`config.mk`:
```
export PLATFORM = ihp-sg13g2
export DESIGN_NAME = rgb_pwm_driver_flat
export DESIGN_NICKNAME = d
export VERILOG_FILES = /design/src/rtl/rgb_pwm_driver_pkg.sv /design/src/rtl/rgb_pwm_driver_if.sv /design/src/rtl/rgb_pwm_driver_pwm_counter.sv /design/src/rtl/rgb_pwm_driver.sv /design/src/flat_wrapper.sv
export SDC_FILE = /design/constraint.sdc
export NUM_CORES = 1
export LEC_CHECK = 0
export ABC_AREA = 0
export BUFFER_PORTS_ARGS = -buffer_cell sg13g2_buf_2
export CAP_MARGIN = 15
export CORE_AREA = 20 20 108 154
export CTS_CLUSTER_SIZE = 7
export DETAILED_ROUTE_END_ITERATION = 10
export DIE_AREA = 0 0 128 174
export GPL_ROUTABILITY_DRIVEN = 0
export PLACE_DENSITY_LB_ADDON = 0.1
export SYNTH_ARGS = -nofsm -noshare
export SYNTH_HDL_FRONTEND = slang
export SYNTH_SLANG_ARGS = --single-unit
export TNS_END_PERCENT = 5
```
`constraint.sdc`:
```
create_clock -name clk -period 2.52 [get_ports clk]
set_clock_uncertainty 0.05 [all_clocks]
set_input_delay 0.126 -clock clk [delete_from_list [all_inputs] [get_ports clk]]
set_output_delay 0.126 -clock clk [all_outputs]
set_load 0.01 [all_outputs]
```
`src/rtl/rgb_pwm_driver_pkg.sv`:
```
// Shared definitions for the RGB PWM driver: mode encoding, blink FSM
// states and the LED enable rule.
package rgb_pkg;

  localparam logic [1:0] MODE_OFF    = 2'b00;
  localparam logic [1:0] MODE_STEADY = 2'b01;
  localparam logic [1:0] MODE_BLINK  = 2'b10;
  localparam logic [1:0] MODE_RSVD   = 2'b11;

  typedef enum logic [1:0] {
    ST_IDLE      = 2'b00,
    ST_BLINK_ON  = 2'b01,
    ST_BLINK_OFF = 2'b10
  } blink_state_e;

  // Steady mode always lights; blink lights only in its on half-phase.
  // Off and reserved modes never light.
  function automatic logic led_enable(input logic [1:0] mode, input blink_state_e state);
    return (mode == MODE_STEADY) || (state == ST_BLINK_ON);
  endfunction

endpackage

```
`src/rtl/rgb_pwm_driver_if.sv`:
```
// Colour/brightness request bus into the driver and LED drives back out.
interface rgb_pwm_driver_if #(
  parameter int PWM_W = 8
);

  logic             R;
  logic             G;
  logic             B;
  logic [PWM_W-1:0] duty;
  logic [1:0]       mode;
  logic             load;
  logic             led_r;
  logic             led_g;
  logic             led_b;
  logic             period_tick;

  modport master (
    output R, G, B, duty, mode, load,
    input  led_r, led_g, led_b, period_tick
  );

  modport slave (
    input  R, G, B, duty, mode, load,
    output led_r, led_g, led_b, period_tick
  );

endinterface

```
`src/rtl/rgb_pwm_driver_pwm_counter.sv`:
```
// Free-running PWM period counter. wrap flags the last count of a period;
// tick is the registered period-start pulse that follows it.
module pwm_counter #(
  parameter int PWM_W = 8
) (
  input  logic             clk,
  input  logic             rst,
  output logic [PWM_W-1:0] cnt,
  output logic             wrap,
  output logic             tick
);

  assign wrap = (cnt == {PWM_W{1'b1}});

  // Count every clock; tick lands in the cycle where cnt has just returned to 0.
  // Reset leaves tick low so the first pulse comes a full period later.
  always_ff @(posedge clk) begin
    if (rst) begin
      cnt  <= '0;
      tick <= 1'b0;
    end else begin
      cnt  <= cnt + 1'b1;
      tick <= wrap;
    end
  end

endmodule

```
`src/rtl/rgb_pwm_driver.sv`:
```
// RGB PWM LED driver: pending/active settings, blink FSM and LED outputs.
// New settings only take effect at a period boundary so duty and colour
// never change mid-period.
//
//   state        | meaning
//   -------------+--------------------------------------------------
//   ST_IDLE      | not blinking (mode off, steady or reserved)
//   ST_BLINK_ON  | blink on half-phase, PWM drives LEDs
//   ST_BLINK_OFF | blink off half-phase, LEDs held low
module rgb_pwm_driver
  import rgb_pkg::*;
#(
  parameter int PWM_W     = 8,
  parameter int BLINK_DIV = 4
) (
  input  logic            clk,
  input  logic            rst,
  rgb_pwm_driver_if.slave bus
);

  localparam logic [7:0] BCNT_LAST = 8'(BLINK_DIV - 1);

  logic [PWM_W-1:0] cnt;
  logic             wrap;
  logic             tick;

  logic [2:0]       in_rgb;
  logic [2:0]       pend_rgb;
  logic [PWM_W-1:0] pend_duty;
  logic [1:0]       pend_mode;
  logic             pend_valid;

  logic [2:0]       act_rgb;
  logic [PWM_W-1:0] act_duty;
  logic [1:0]       act_mode;

  logic [2:0]       nxt_rgb;
  logic [PWM_W-1:0] nxt_duty;
  logic [1:0]       nxt_mode;

  blink_state_e     state;
  logic [7:0]       bcnt;
  logic             en;
  logic             led_r_q;
  logic             led_g_q;
  logic             led_b_q;

  pwm_counter #(.PWM_W(PWM_W)) u_pwm_counter (
    .clk  (clk),
    .rst  (rst),
    .cnt  (cnt),
    .wrap (wrap),
    .tick (tick)
  );

  assign in_rgb = {bus.R, bus.G, bus.B};

  // Settings installed at the next wrap: a load in the wrap cycle itself
  // beats anything pending, otherwise pending wins over keeping the old set.
  always_comb begin
    nxt_rgb  = act_rgb;
    nxt_duty = act_duty;
    nxt_mode = act_mode;
    if (bus.load) begin
      nxt_rgb  = in_rgb;
      nxt_duty = bus.duty;
      nxt_mode = bus.mode;
    end else if (pend_valid) begin
      nxt_rgb  = pend_rgb;
      nxt_duty = pend_duty;
      nxt_mode = pend_mode;
    end
  end

  // Pending register: last load before the wrap wins; consumed at the wrap.
  always_ff @(posedge clk) begin
    if (rst) begin
      pend_rgb   <= '0;
      pend_duty  <= '0;
      pend_mode  <= MODE_OFF;
      pend_valid <= 1'b0;
    end else if (wrap) begin
      pend_valid <= 1'b0;
    end else if (bus.load) begin
      pend_rgb   <= in_rgb;
      pend_duty  <= bus.duty;
      pend_mode  <= bus.mode;
      pend_valid <= 1'b1;
    end
  end

  // Active set changes only on the period boundary.
  always_ff @(posedge clk) begin
    if (rst) begin
      act_rgb  <= '0;
      act_duty <= '0;
      act_mode <= MODE_OFF;
    end else if (wrap) begin
      act_rgb  <= nxt_rgb;
      act_duty <= nxt_duty;
      act_mode <= nxt_mode;
    end
  end

  // Blink FSM advances once per period, judged against the mode being installed.
  always_ff @(posedge clk) begin
    if (rst) begin
      state <= ST_IDLE;
      bcnt  <= '0;
    end else if (wrap) begin
      if (nxt_mode != MODE_BLINK) begin
        state <= ST_IDLE;
        bcnt  <= '0;
      end else if (state == ST_IDLE) begin
        state <= ST_BLINK_ON;
        bcnt  <= '0;
      end else if (bcnt == BCNT_LAST) begin
        state <= (state == ST_BLINK_ON) ? ST_BLINK_OFF : ST_BLINK_ON;
        bcnt  <= '0;
      end else begin
        bcnt  <= bcnt + 8'd1;
      end
    end
  end

  assign en = led_enable(act_mode, state);

  // LED drives lag cnt by one clock; duty of all-ones still leaves one low clock.
  always_ff @(posedge clk) begin
    if (rst) begin
      led_r_q <= 1'b0;
      led_g_q <= 1'b0;
      led_b_q <= 1'b0;
    end else begin
      led_r_q <= act_rgb[2] & en & (cnt < act_duty);
      led_g_q <= act_rgb[1] & en & (cnt < act_duty);
      led_b_q <= act_rgb[0] & en & (cnt < act_duty);
    end
  end

  assign bus.led_r       = led_r_q;
  assign bus.led_g       = led_g_q;
  assign bus.led_b       = led_b_q;
  assign bus.period_tick = tick;

endmodule

```
`src/flat_wrapper.sv`:
```
// flat-port wrapper written by rule: the top's interface ports become plain ports
module rgb_pwm_driver_flat import rgb_pkg::*;
#(
  parameter int PWM_W     = 8,
  parameter int BLINK_DIV = 4
)
  (clk, rst, bus_R, bus_G, bus_B, bus_duty, bus_mode, bus_load, bus_led_r, bus_led_g, bus_led_b, bus_period_tick);
  rgb_pwm_driver_if #(.PWM_W(PWM_W)) bus_i ();
  input  logic clk;
  input  logic rst;
  input wire logic [$bits(bus_i.R)-1:0] bus_R;
  input wire logic [$bits(bus_i.G)-1:0] bus_G;
  input wire logic [$bits(bus_i.B)-1:0] bus_B;
  input wire logic [$bits(bus_i.duty)-1:0] bus_duty;
  input wire logic [$bits(bus_i.mode)-1:0] bus_mode;
  input wire logic [$bits(bus_i.load)-1:0] bus_load;
  output wire logic [$bits(bus_i.led_r)-1:0] bus_led_r;
  output wire logic [$bits(bus_i.led_g)-1:0] bus_led_g;
  output wire logic [$bits(bus_i.led_b)-1:0] bus_led_b;
  output wire logic [$bits(bus_i.period_tick)-1:0] bus_period_tick;
  assign bus_i.R = bus_R;
  assign bus_i.G = bus_G;
  assign bus_i.B = bus_B;
  assign bus_i.duty = bus_duty;
  assign bus_i.mode = bus_mode;
  assign bus_i.load = bus_load;
  assign bus_led_r = bus_i.led_r;
  assign bus_led_g = bus_i.led_g;
  assign bus_led_b = bus_i.led_b;
  assign bus_period_tick = bus_i.period_tick;
  rgb_pwm_driver #(.PWM_W(PWM_W), .BLINK_DIV(BLINK_DIV)) u_core (.clk(clk), .rst(rst), .bus(bus_i));
endmodule
```
==> reports/results.ini, run 1 <==
[setup_path]
critPathKind=reg -> reg
r2r_end=u_core.bcnt[5]
end_kind=flop
r2r_slack_ns=0.99
crit_required_ns=2.58
path_max_fanout=8
crit_path_start_kind=flop
reg2reg_from=u_core.u_pwm_counter.cnt[0]
arrival_ns=1.59
rr_worst_depth=5

[floorplan]
chipWidth_um=128
die_y_um=174
ios=20
die_area_um2=22300
rows=34
start_util=0.397
fp.coreArea_um2=11300
well_tap_count=0

[routing]
drt-initial-drc-count=60
drcViolationCount=0
wl_um=6960
wl_per_cell_um=19.1
avgViaCountPerCell=5.38
final_antenna_net_count=0
first_pass_iters=4
route.vias.total=1957

[logic_synthesis]
synth_top_area_share=0.535
ys_seq_elements=49
synth_area_leaders=dfrbpq_1 (54%), nor2_1 (7.3%), nand2_1 (6.8%)
syn_avg_cell_area_um2=16.2
synth-seq-area-share=0.535
ys.flop_type=dfrbpq_1
ys_top_cells_by_count=dfrbpq_1 (49), nor2_1 (45), nand2_1 (42)
synth_cells=276
yosys_warnings=1
yosys.area.top_type=dfrbpq_1
synthDistinctLibCells=27
netlist_area_um2=4480
synth_most_common_cell=dfrbpq_1

[timing]
setup_ws_ns=0.988
slew_headroom=0.848
period_needed_ns=1.53
final.setup.tns_ns=0
tightest_slew_ns=0.380
rsz0062_at_grt=false
post-route-period-util=0.608
fmax_mhz=653
drv_slew=0
drv_fanout=0
hold_viol=0
setup_violations=0

[power]
power_density_nw_per_um2=278
ir_drop_uv=2320
p_leak_nw=395

[worst_hold_path]
min_to=u_core.pend_duty[3]
worstHoldPathCells=3
min_from=bus_duty[3]
hold_class=in -> reg

[cts]
cts_buffer_depth=2
h-tree-depth=3
cts_sinks=49
post-cts-setup-buffers=0
clk_latency_ns=0.23
postCtsResizedCells=0
tritoncts=done
cts_root_buf=buf_4
clkTransAtPathRegs_ns=0.05
holdBufCountCts=1
cts_made_buffers=9

[global_route]
grt_max_degree=9
grt_overflow=0
grt_first_pass_wirelength_um=11300
grt_pass1_vias=1903
grtUsageTotal=0.0453
antenna_found_initial=0

[placement]
dpl-instance-area_um2=4990
place_hpwl_um=5330
io_buffer_count=19
pre_cts_slack_ns=1.00

[job]
drv_cap=0

[cells_and_area]
stdcell_area_um2=5240
fin_nets=375
area.growth.synth_to_final_pct=16.9
drive_gt1_frac=0.0797
insertedDiodeCount=0

[run_status]
outcome=finished clean

per-layer routing:
| metal | GRT usage | routed length (um) | vias to the layer above |
|---|---|---|---|
| Metal5 | 0 | 0 | - |
| Metal4 | 0 | 70 | 0 |
| Metal2 | 0.120 | 4070 | 847 |
| Metal3 | 0.0665 | 2820 | 21 |
| Metal1 | - | - | 1089 |
state kept, by name, indices dropped and copies added (netlist names), 2 cells and up:
name,flops
u_core.state,2
u_core.pend_mode,2
u_core.bcnt,8
u_core.u_pwm_counter.cnt,8
u_core.act_rgb,3
u_core.pend_duty,8
u_core.act_duty,8
u_core.pend_rgb,3
u_core.act_mode,2
report_power, final:
| group | switching [mW] | internal [mW] | total (mW) |
|---|---|---|---|
| clock | 0.176 | 0.140 | 0.317 |
| sequential | 0.00661 | 1.07 | 1.07 |
| combinational | 0.0383 | 0.0307 | 0.0690 |
per-stage QoR:
stage	hold WS (ns)	instances	utilization	total power [mW]
floorplan	0.182	324	-	1.13
global placement	0.221	343	0.442	1.15
detailed placement	0.220	343	0.442	1.15
CTS	0.00453	360	0.459	1.47
global route	0.00167	364	0.464	1.52
finish	0.0186	364	0.464	1.46
worst max-delay path, cell delays in order, from the launching register on:
cell	delay, ns
dfrbpq_1	0.24
nand4_1	0.29
or2_1	0.27
nor4_2	0.31
nand4_1	0.17
o21ai_1	0.06
placed cells by master (no fill, tap or decap), drive strengths merged:
| cell type | n |
|---|---|
| a21oi | 22 |
| a221oi | 1 |
| a22oi | 9 |
| and2 | 3 |
| and3 | 1 |
| and4 | 1 |
| buf | 41 |
| dfrbpq | 49 |
| dlygate4sd3 | 5 |
| inv | 18 |
| mux2 | 14 |
| nand2 | 42 |
| nand2b | 7 |
| nand3 | 2 |
| nand3b | 1 |
| nand4 | 4 |
| nor2 | 45 |
| nor2b | 6 |
| nor3 | 17 |
| nor4 | 3 |
| o21ai | 13 |
| or2 | 2 |
| or4 | 2 |
| tiehi | 49 |
| xnor2 | 7 |
how the worst max path moves through the flow:
stage          slack (ns)  cells after the start                         from            endpoint
6_report             0.99                      5  u_core.u_pwm_counter.cnt[0]      u_core.bcnt[5]
4_1_cts              0.97                      5  u_core.u_pwm_counter.cnt[0]      u_core.bcnt[5]
3_3_place_gp         0.99                      5  u_core.u_pwm_counter.cnt[0]      u_core.bcnt[5]
2_1_floorplan        1.25                      6  u_core.u_pwm_counter.cnt[0]      u_core.bcnt[5]
3_5_place_dp         1.00                      5  u_core.u_pwm_counter.cnt[0]      u_core.bcnt[5]
5_1_grt              0.80                      6  u_core.u_pwm_counter.cnt[0]  u_core.act_duty[1]
cell type report:
cell class / instances / area, um^2
Timing Repair Buffer: 37 / 348
Clock buffer: 9 / 131
Fill cell: 679 / 6050
Multi-Input combinational cell: 202 / 1910
Inverter: 11 / 59.9
Clock inverter: 7 / 38.1
Tie cell: 49 / 356
Sequential cell: 49 / 2400
cell families (layout without fill, tap and decap cells):
family                 count (synthesis)  after routing  share of synthesized area
other                                  1             49                    0.00162
flip-flops                            49             49                      0.535
AND/OR/NAND/NOR                      136            136                      0.251
AO/OA/AOI/OAI                         45             45                     0.0958
buffers and inverters                 24             64                     0.0372
multiplexers                          14             14                     0.0567
XOR/XNOR                               7              7                     0.0227
(Power assumes the default switching activity.)
==> run 2, diff against run 1 <==
Clock period 2.52 ns to 1.35 ns, I/O delays scaled along.
==> reports/results.ini, run 2 (synthesis results as in run 1) <==
[cells_and_area]
fin_nets=399  ; was 375
seqCellArea_um2=2400  ; unchanged
final_cell_mix=dfrbpq_1 (49), tiehi (49), nor2_1 (45)  ; unchanged
n_fill_cell=684  ; was 679
drive_gt1_frac=0.0902  ; was 0.0797
area.growth.synth_to_final_pct=23.3  ; was 16.9%
multi_input_area_um2=1910  ; about the same
insertedDiodeCount=0  ; unchanged

[routing]
wl_per_cell_um=18.9  ; was 19.1 um
drcViolationCount=0  ; unchanged
drt-initial-drc-count=80  ; was 60
first_pass_iters=4  ; unchanged
wl_um=7320  ; was 6960 um
dr_wl_metal4_um=107  ; was 70 um
final_antenna_net_count=0  ; unchanged
avgViaCountPerCell=5.15  ; was 5.38
route.vias.total=1997  ; was 1,957
wl_metal3_um=2830  ; was 2820 um
wl_metal2_um=4380  ; was 4070 um

[timing]
slew_headroom=0.904  ; was 0.848
setup_violations=0  ; unchanged
drv_fanout=0  ; unchanged
post-route-period-util=0.943  ; was 0.608
setup_ws_ns=0.0776  ; was 0.988 ns
hold_viol=0  ; unchanged
tightest_slew_ns=0.240  ; was 0.380 ns
drv_slew=0  ; unchanged
final.setup.tns_ns=0  ; unchanged
period_needed_ns=1.27  ; was 1.53 ns
fmax_mhz=786  ; was 653 MHz

[job]
drv_cap=0  ; unchanged

[power]
power_density_nw_per_um2=495  ; was 278 nW/um^2
p_leak_nw=378  ; was 395 nW
ir_drop_uv=7190  ; was 2320 uV

[cts]
cts_buffer_depth=2  ; unchanged
h-tree-depth=3  ; unchanged
cts_made_buffers=9  ; unchanged
tritoncts=done  ; unchanged
cts_root_buf=buf_4  ; unchanged
cts_sinks=49  ; unchanged
clkTransAtPathRegs_ns=0.05  ; about the same
clk_latency_ns=0.23  ; about the same

[placement]
io_buffer_count=19  ; unchanged
place_hpwl_um=5640  ; was 5330 um
pre_cts_slack_ns=0.0135  ; was 1.00 ns

[global_route]
grt_first_pass_wirelength_um=12100  ; was 11,300 um
grt_overflow=0  ; unchanged
antenna_found_initial=0  ; unchanged
grt_max_degree=9  ; unchanged
grt_pass1_vias=2056  ; was 1,903
grtUsageTotal=0.0483  ; was 0.0453

[setup_path]
crit_top_cell=nand4_1  ; unchanged
arrival_ns=1.32  ; was 1.59 ns
end_kind=flop  ; unchanged
path_cells=nand4_1 > or2_2 > nor4_2 > buf_2 > nand4_1 > o21ai_1  ; was nand4_1 > or2_1 > nor4_2 > nand4_1 > o21ai_1
critPathKind=reg -> reg  ; unchanged
path_max_fanout=6  ; was 8
crit_family=simple AND/OR/NAND/NOR gates  ; unchanged
cp_slowest_cell=or2_2  ; was nor4_2
crit_path_start_kind=flop  ; unchanged
slowest_delay_ns=0.21  ; was 0.31 ns
critPathBufInv=1  ; was 0
crit_required_ns=1.40  ; was 2.58 ns

[worst_hold_path]
hold_class=in -> reg  ; unchanged

[floorplan]
die_y_um=174  ; unchanged
rows=34  ; unchanged
chipWidth_um=128  ; unchanged
fp.coreArea_um2=11300  ; unchanged
die_area_um2=22300  ; unchanged
ios=20  ; unchanged
start_util=0.397  ; unchanged
well_tap_count=0  ; unchanged

[run_status]
outcome=finished clean  ; unchanged

==> run 2: cell count changes in the layout (fill, tap and decap cells not counted) <==
cell / change
buf_2: +3
or2_1: -1
or2_2: +1
buf_8: +1
buf_4: +1
buf_1: +10
dlygate4sd3_1: +9
==> run 2: power by group <==
part           internal, mW  switching, mW
Sequential             1.99        0.00927
Combinational        0.0744         0.0791
Clock                 0.261          0.323
Total                  2.32          0.411
==> run 2: final timing paths <==
path,start,to,slack (ns),cells after the start
hold / removal,bus_load,u_core.act_mode[0],0.20,4
hold reg to reg,u_core.act_rgb[2],u_core.bus.led_r,0.24,2
setup / recovery,u_core.u_pwm_counter.cnt[2],u_core.bcnt[5],0.08,6
setup reg to reg,u_core.u_pwm_counter.cnt[2],u_core.bcnt[5],0.08,6
==> run 2: timing repair <==
item,4_1_cts,5_1_grt
pin swaps,1,2
setup endpoints to repair,1,9
hold buffers,14,0
gates resized for setup,0,2
hold endpoints to repair,14,0
setup buffers,0,3
==> run 2: layer usage <==
| metal | global-route usage | vias to the layer above | part of all wire |
|---|---|---|---|
| Metal1 | - | 1137 | - |
| Metal2 | 0.133 | 844 | 0.60 |
| Metal3 | 0.0667 | 16 | 0.39 |
| Metal4 | 0.000613 | 0 | 0.015 |
| Metal5 | 0 | - | 0 |
==> run 2: layout make-up <==
type	instances	share of cell area
Clock buffer	9	0.0236
Clock inverter	7	0.00689
Inverter	11	0.0108
Multi-Input combinational cell	202	0.346
Sequential cell	49	0.434
Tie cell	49	0.0643
Timing Repair Buffer	61	0.115
==> run 2: stage by stage <==
stage | cell area [um^2] | utilization | hold slack [ns] | total power, mW | instances
finish | 5530 | 0.490 | 0.202 | 2.74 | 388
global route | 5530 | 0.490 | 0.210 | 2.84 | 388
CTS | 5500 | 0.487 | 0.192 | 2.76 | 385
detailed placement | 5100 | 0.452 | 0.188 | 2.15 | 355
global placement | 5100 | 0.452 | 0.197 | 2.15 | 355
floorplan | 4830 | - | 0.123 | 2.11 | 324
==> run 2: worst register-to-register path: stages (launching register included) <==
cell	delay, ns
dfrbpq_1	0.20
nand4_1	0.16
or2_2	0.21
nor4_2	0.15
buf_2	0.14
nand4_1	0.16
o21ai_1	0.07
==> run 3, diff against run 2 <==
Clock period 1.35 ns to 1.3 ns, I/O delays scaled along.
==> reports/results.ini, run 3 (synthesis results as in run 1) <==
[run_status]
outcome=finished clean  ; unchanged

[floorplan]
fp.coreArea_um2=11300  ; unchanged
start_util=0.397  ; unchanged
chipWidth_um=128  ; unchanged
die_area_um2=22300  ; unchanged
ios=20  ; unchanged
die_y_um=174  ; unchanged
well_tap_count=0  ; unchanged
rows=34  ; unchanged

[setup_path]
path_cells=mux2_1 > mux2_2 > nor4_2 > buf_2 > nand4_1 > o21ai_1  ; was nand4_1 > or2_2 > nor4_2 > buf_2 > nand4_1 > o21ai_1
cp_slowest_cell=dfrbpq_1  ; was or2_2
crit_family=multiplexers  ; was simple AND/OR/NAND/NOR gates
critPathKind=reg -> reg  ; unchanged
crit_path_start_kind=flop  ; unchanged
slowest_delay_ns=0.22  ; was 0.21 ns
crit_cells=6  ; unchanged
critPathBufInv=1  ; unchanged
rr_worst_depth=6  ; unchanged
end_kind=flop  ; unchanged
path_max_fanout=6  ; unchanged
arrival_ns=1.29  ; was 1.32 ns
crit_required_ns=1.36  ; was 1.40 ns

[global_route]
grt_overflow=0  ; unchanged
grt_max_degree=9  ; unchanged
grt_use_metal4=0.00143  ; was 0.000613
grt_use_metal2=0.130  ; was 0.133
grtUsageTotal=0.0484  ; was 0.0483
grt.busiest_layer=Metal2  ; unchanged
grtUsagemetal3=0.0685  ; was 0.0667
grt_first_pass_wirelength_um=12200  ; was 12,100 um
grt_pass1_vias=2119  ; was 2,056
antenna_found_initial=0  ; unchanged

[cells_and_area]
fin_nets=401  ; was 399
insertedDiodeCount=0  ; unchanged
area.growth.synth_to_final_pct=24.5  ; was 23.3%
final_cell_mix=dfrbpq_1 (49), tiehi (49), nor2_1 (44)  ; was dfrbpq_1 (49), tiehi (49), nor2_1 (45)
drive_gt1_frac=0.100  ; was 0.0902

[cts]
clk_latency_ns=0.23  ; about the same
cts_made_buffers=9  ; unchanged
tritoncts=done  ; unchanged
clkTransAtPathRegs_ns=0.05  ; about the same
cts_root_buf=buf_4  ; unchanged
post-cts-setup-buffers=0  ; unchanged
h-tree-depth=3  ; unchanged
cts_sinks=49  ; unchanged
cts_buffer_depth=2  ; unchanged

[timing]
setup_violations=0  ; unchanged
hold_viol=0  ; unchanged
rsz0062_at_grt=true
drv_slew=0  ; unchanged
hold_slack_ns=0.209  ; was 0.202 ns
drv_fanout=0  ; unchanged
tightest_slew_ns=0.253  ; was 0.240 ns
slew_headroom=0.899  ; was 0.904
post-route-period-util=0.948  ; was 0.943
fmax_mhz=812  ; was 786 MHz
period_needed_ns=1.23  ; was 1.27 ns

[power]
power_mw=2.85  ; was 2.74 mW
ir_drop_uv=4400  ; was 7190 uV
power_density_nw_per_um2=510  ; was 495 nW/um^2
p_leak_nw=374  ; was 378 nW

[routing]
final_antenna_net_count=0  ; unchanged
first_pass_iters=4  ; unchanged
wl_per_cell_um=18.9  ; about the same
route.vias.total=2010  ; was 1,997
drt-initial-drc-count=99  ; was 80
drcViolationCount=0  ; unchanged
wl_metal2_um=4330  ; was 4380 um
wl_metal3_um=2910  ; was 2830 um
avgViaCountPerCell=5.15  ; about the same
wl_um=7390  ; was 7320 um
dr_wl_metal4_um=152  ; was 107 um

[placement]
place_hpwl_um=5760  ; was 5640 um
io_buffer_count=19  ; unchanged

[worst_hold_path]
worstHoldPathCells=4  ; unchanged
hold_class=in -> reg  ; unchanged

[job]
drv_cap=0  ; unchanged

run 3: layout make-up:
type,count,area [um^2]
clock inverter,7,38.1
tie,49,356
sequential,49,2400
timing repair buffer,63,670
clock buffer,9,131
fill,692,5710
multi-input combinational,202,1930
inverter,11,59.9
run 3: worst paths after layout:
kind | from | endpoint | slack, ns
min | bus_load | u_core.state[1] | 0.21
max | u_core.pend_valid | u_core.bcnt[7] | 0.07
max reg2reg | u_core.pend_valid | u_core.bcnt[7] | 0.07
min reg2reg | u_core.act_rgb[2] | u_core.bus.led_r | 0.24
run 3: report_power, final:
part	switching, mW	total, mW	internal (mW)
combinational	0.0829	0.164	0.0815
sequential	0.00971	2.07	2.07
clock	0.337	0.608	0.271
run 3: worst register-to-register path, stage delays in order, from the launching register on:
cell,delay [ns]
dfrbpq_1,0.22
mux2_1,0.18
mux2_2,0.19
nor4_2,0.15
buf_2,0.14
nand4_1,0.13
o21ai_1,0.06
run 3: stage by stage:
stage	TNS [ns]	utilization	cell area [um^2]	worst slack, ns	cells
2_1_floorplan	0	-	4830	0.0282	324
3_3_place_gp	0	0.458	5170	0.0864	360
3_5_place_dp	0	0.458	5170	0.0364	360
4_1_cts	0	0.493	5560	0.0290	390
5_1_grt	-0.0681	0.495	5580	-0.0442	390
6_report	0	0.495	5580	0.0678	390
run 3: what timing repair did:
item	CTS	global route
gates resized for setup	0	4
endpoints found under the setup margin	0	24
hold endpoints to repair	14	0
hold buffers	14	0
run 3: routing by layer:
layer / share of wire / up-vias
Metal3: 0.39 / 21
Metal4: 0.021 / 0
Metal1: - / 1142
Metal5: 0 / -
Metal2: 0.59 / 847
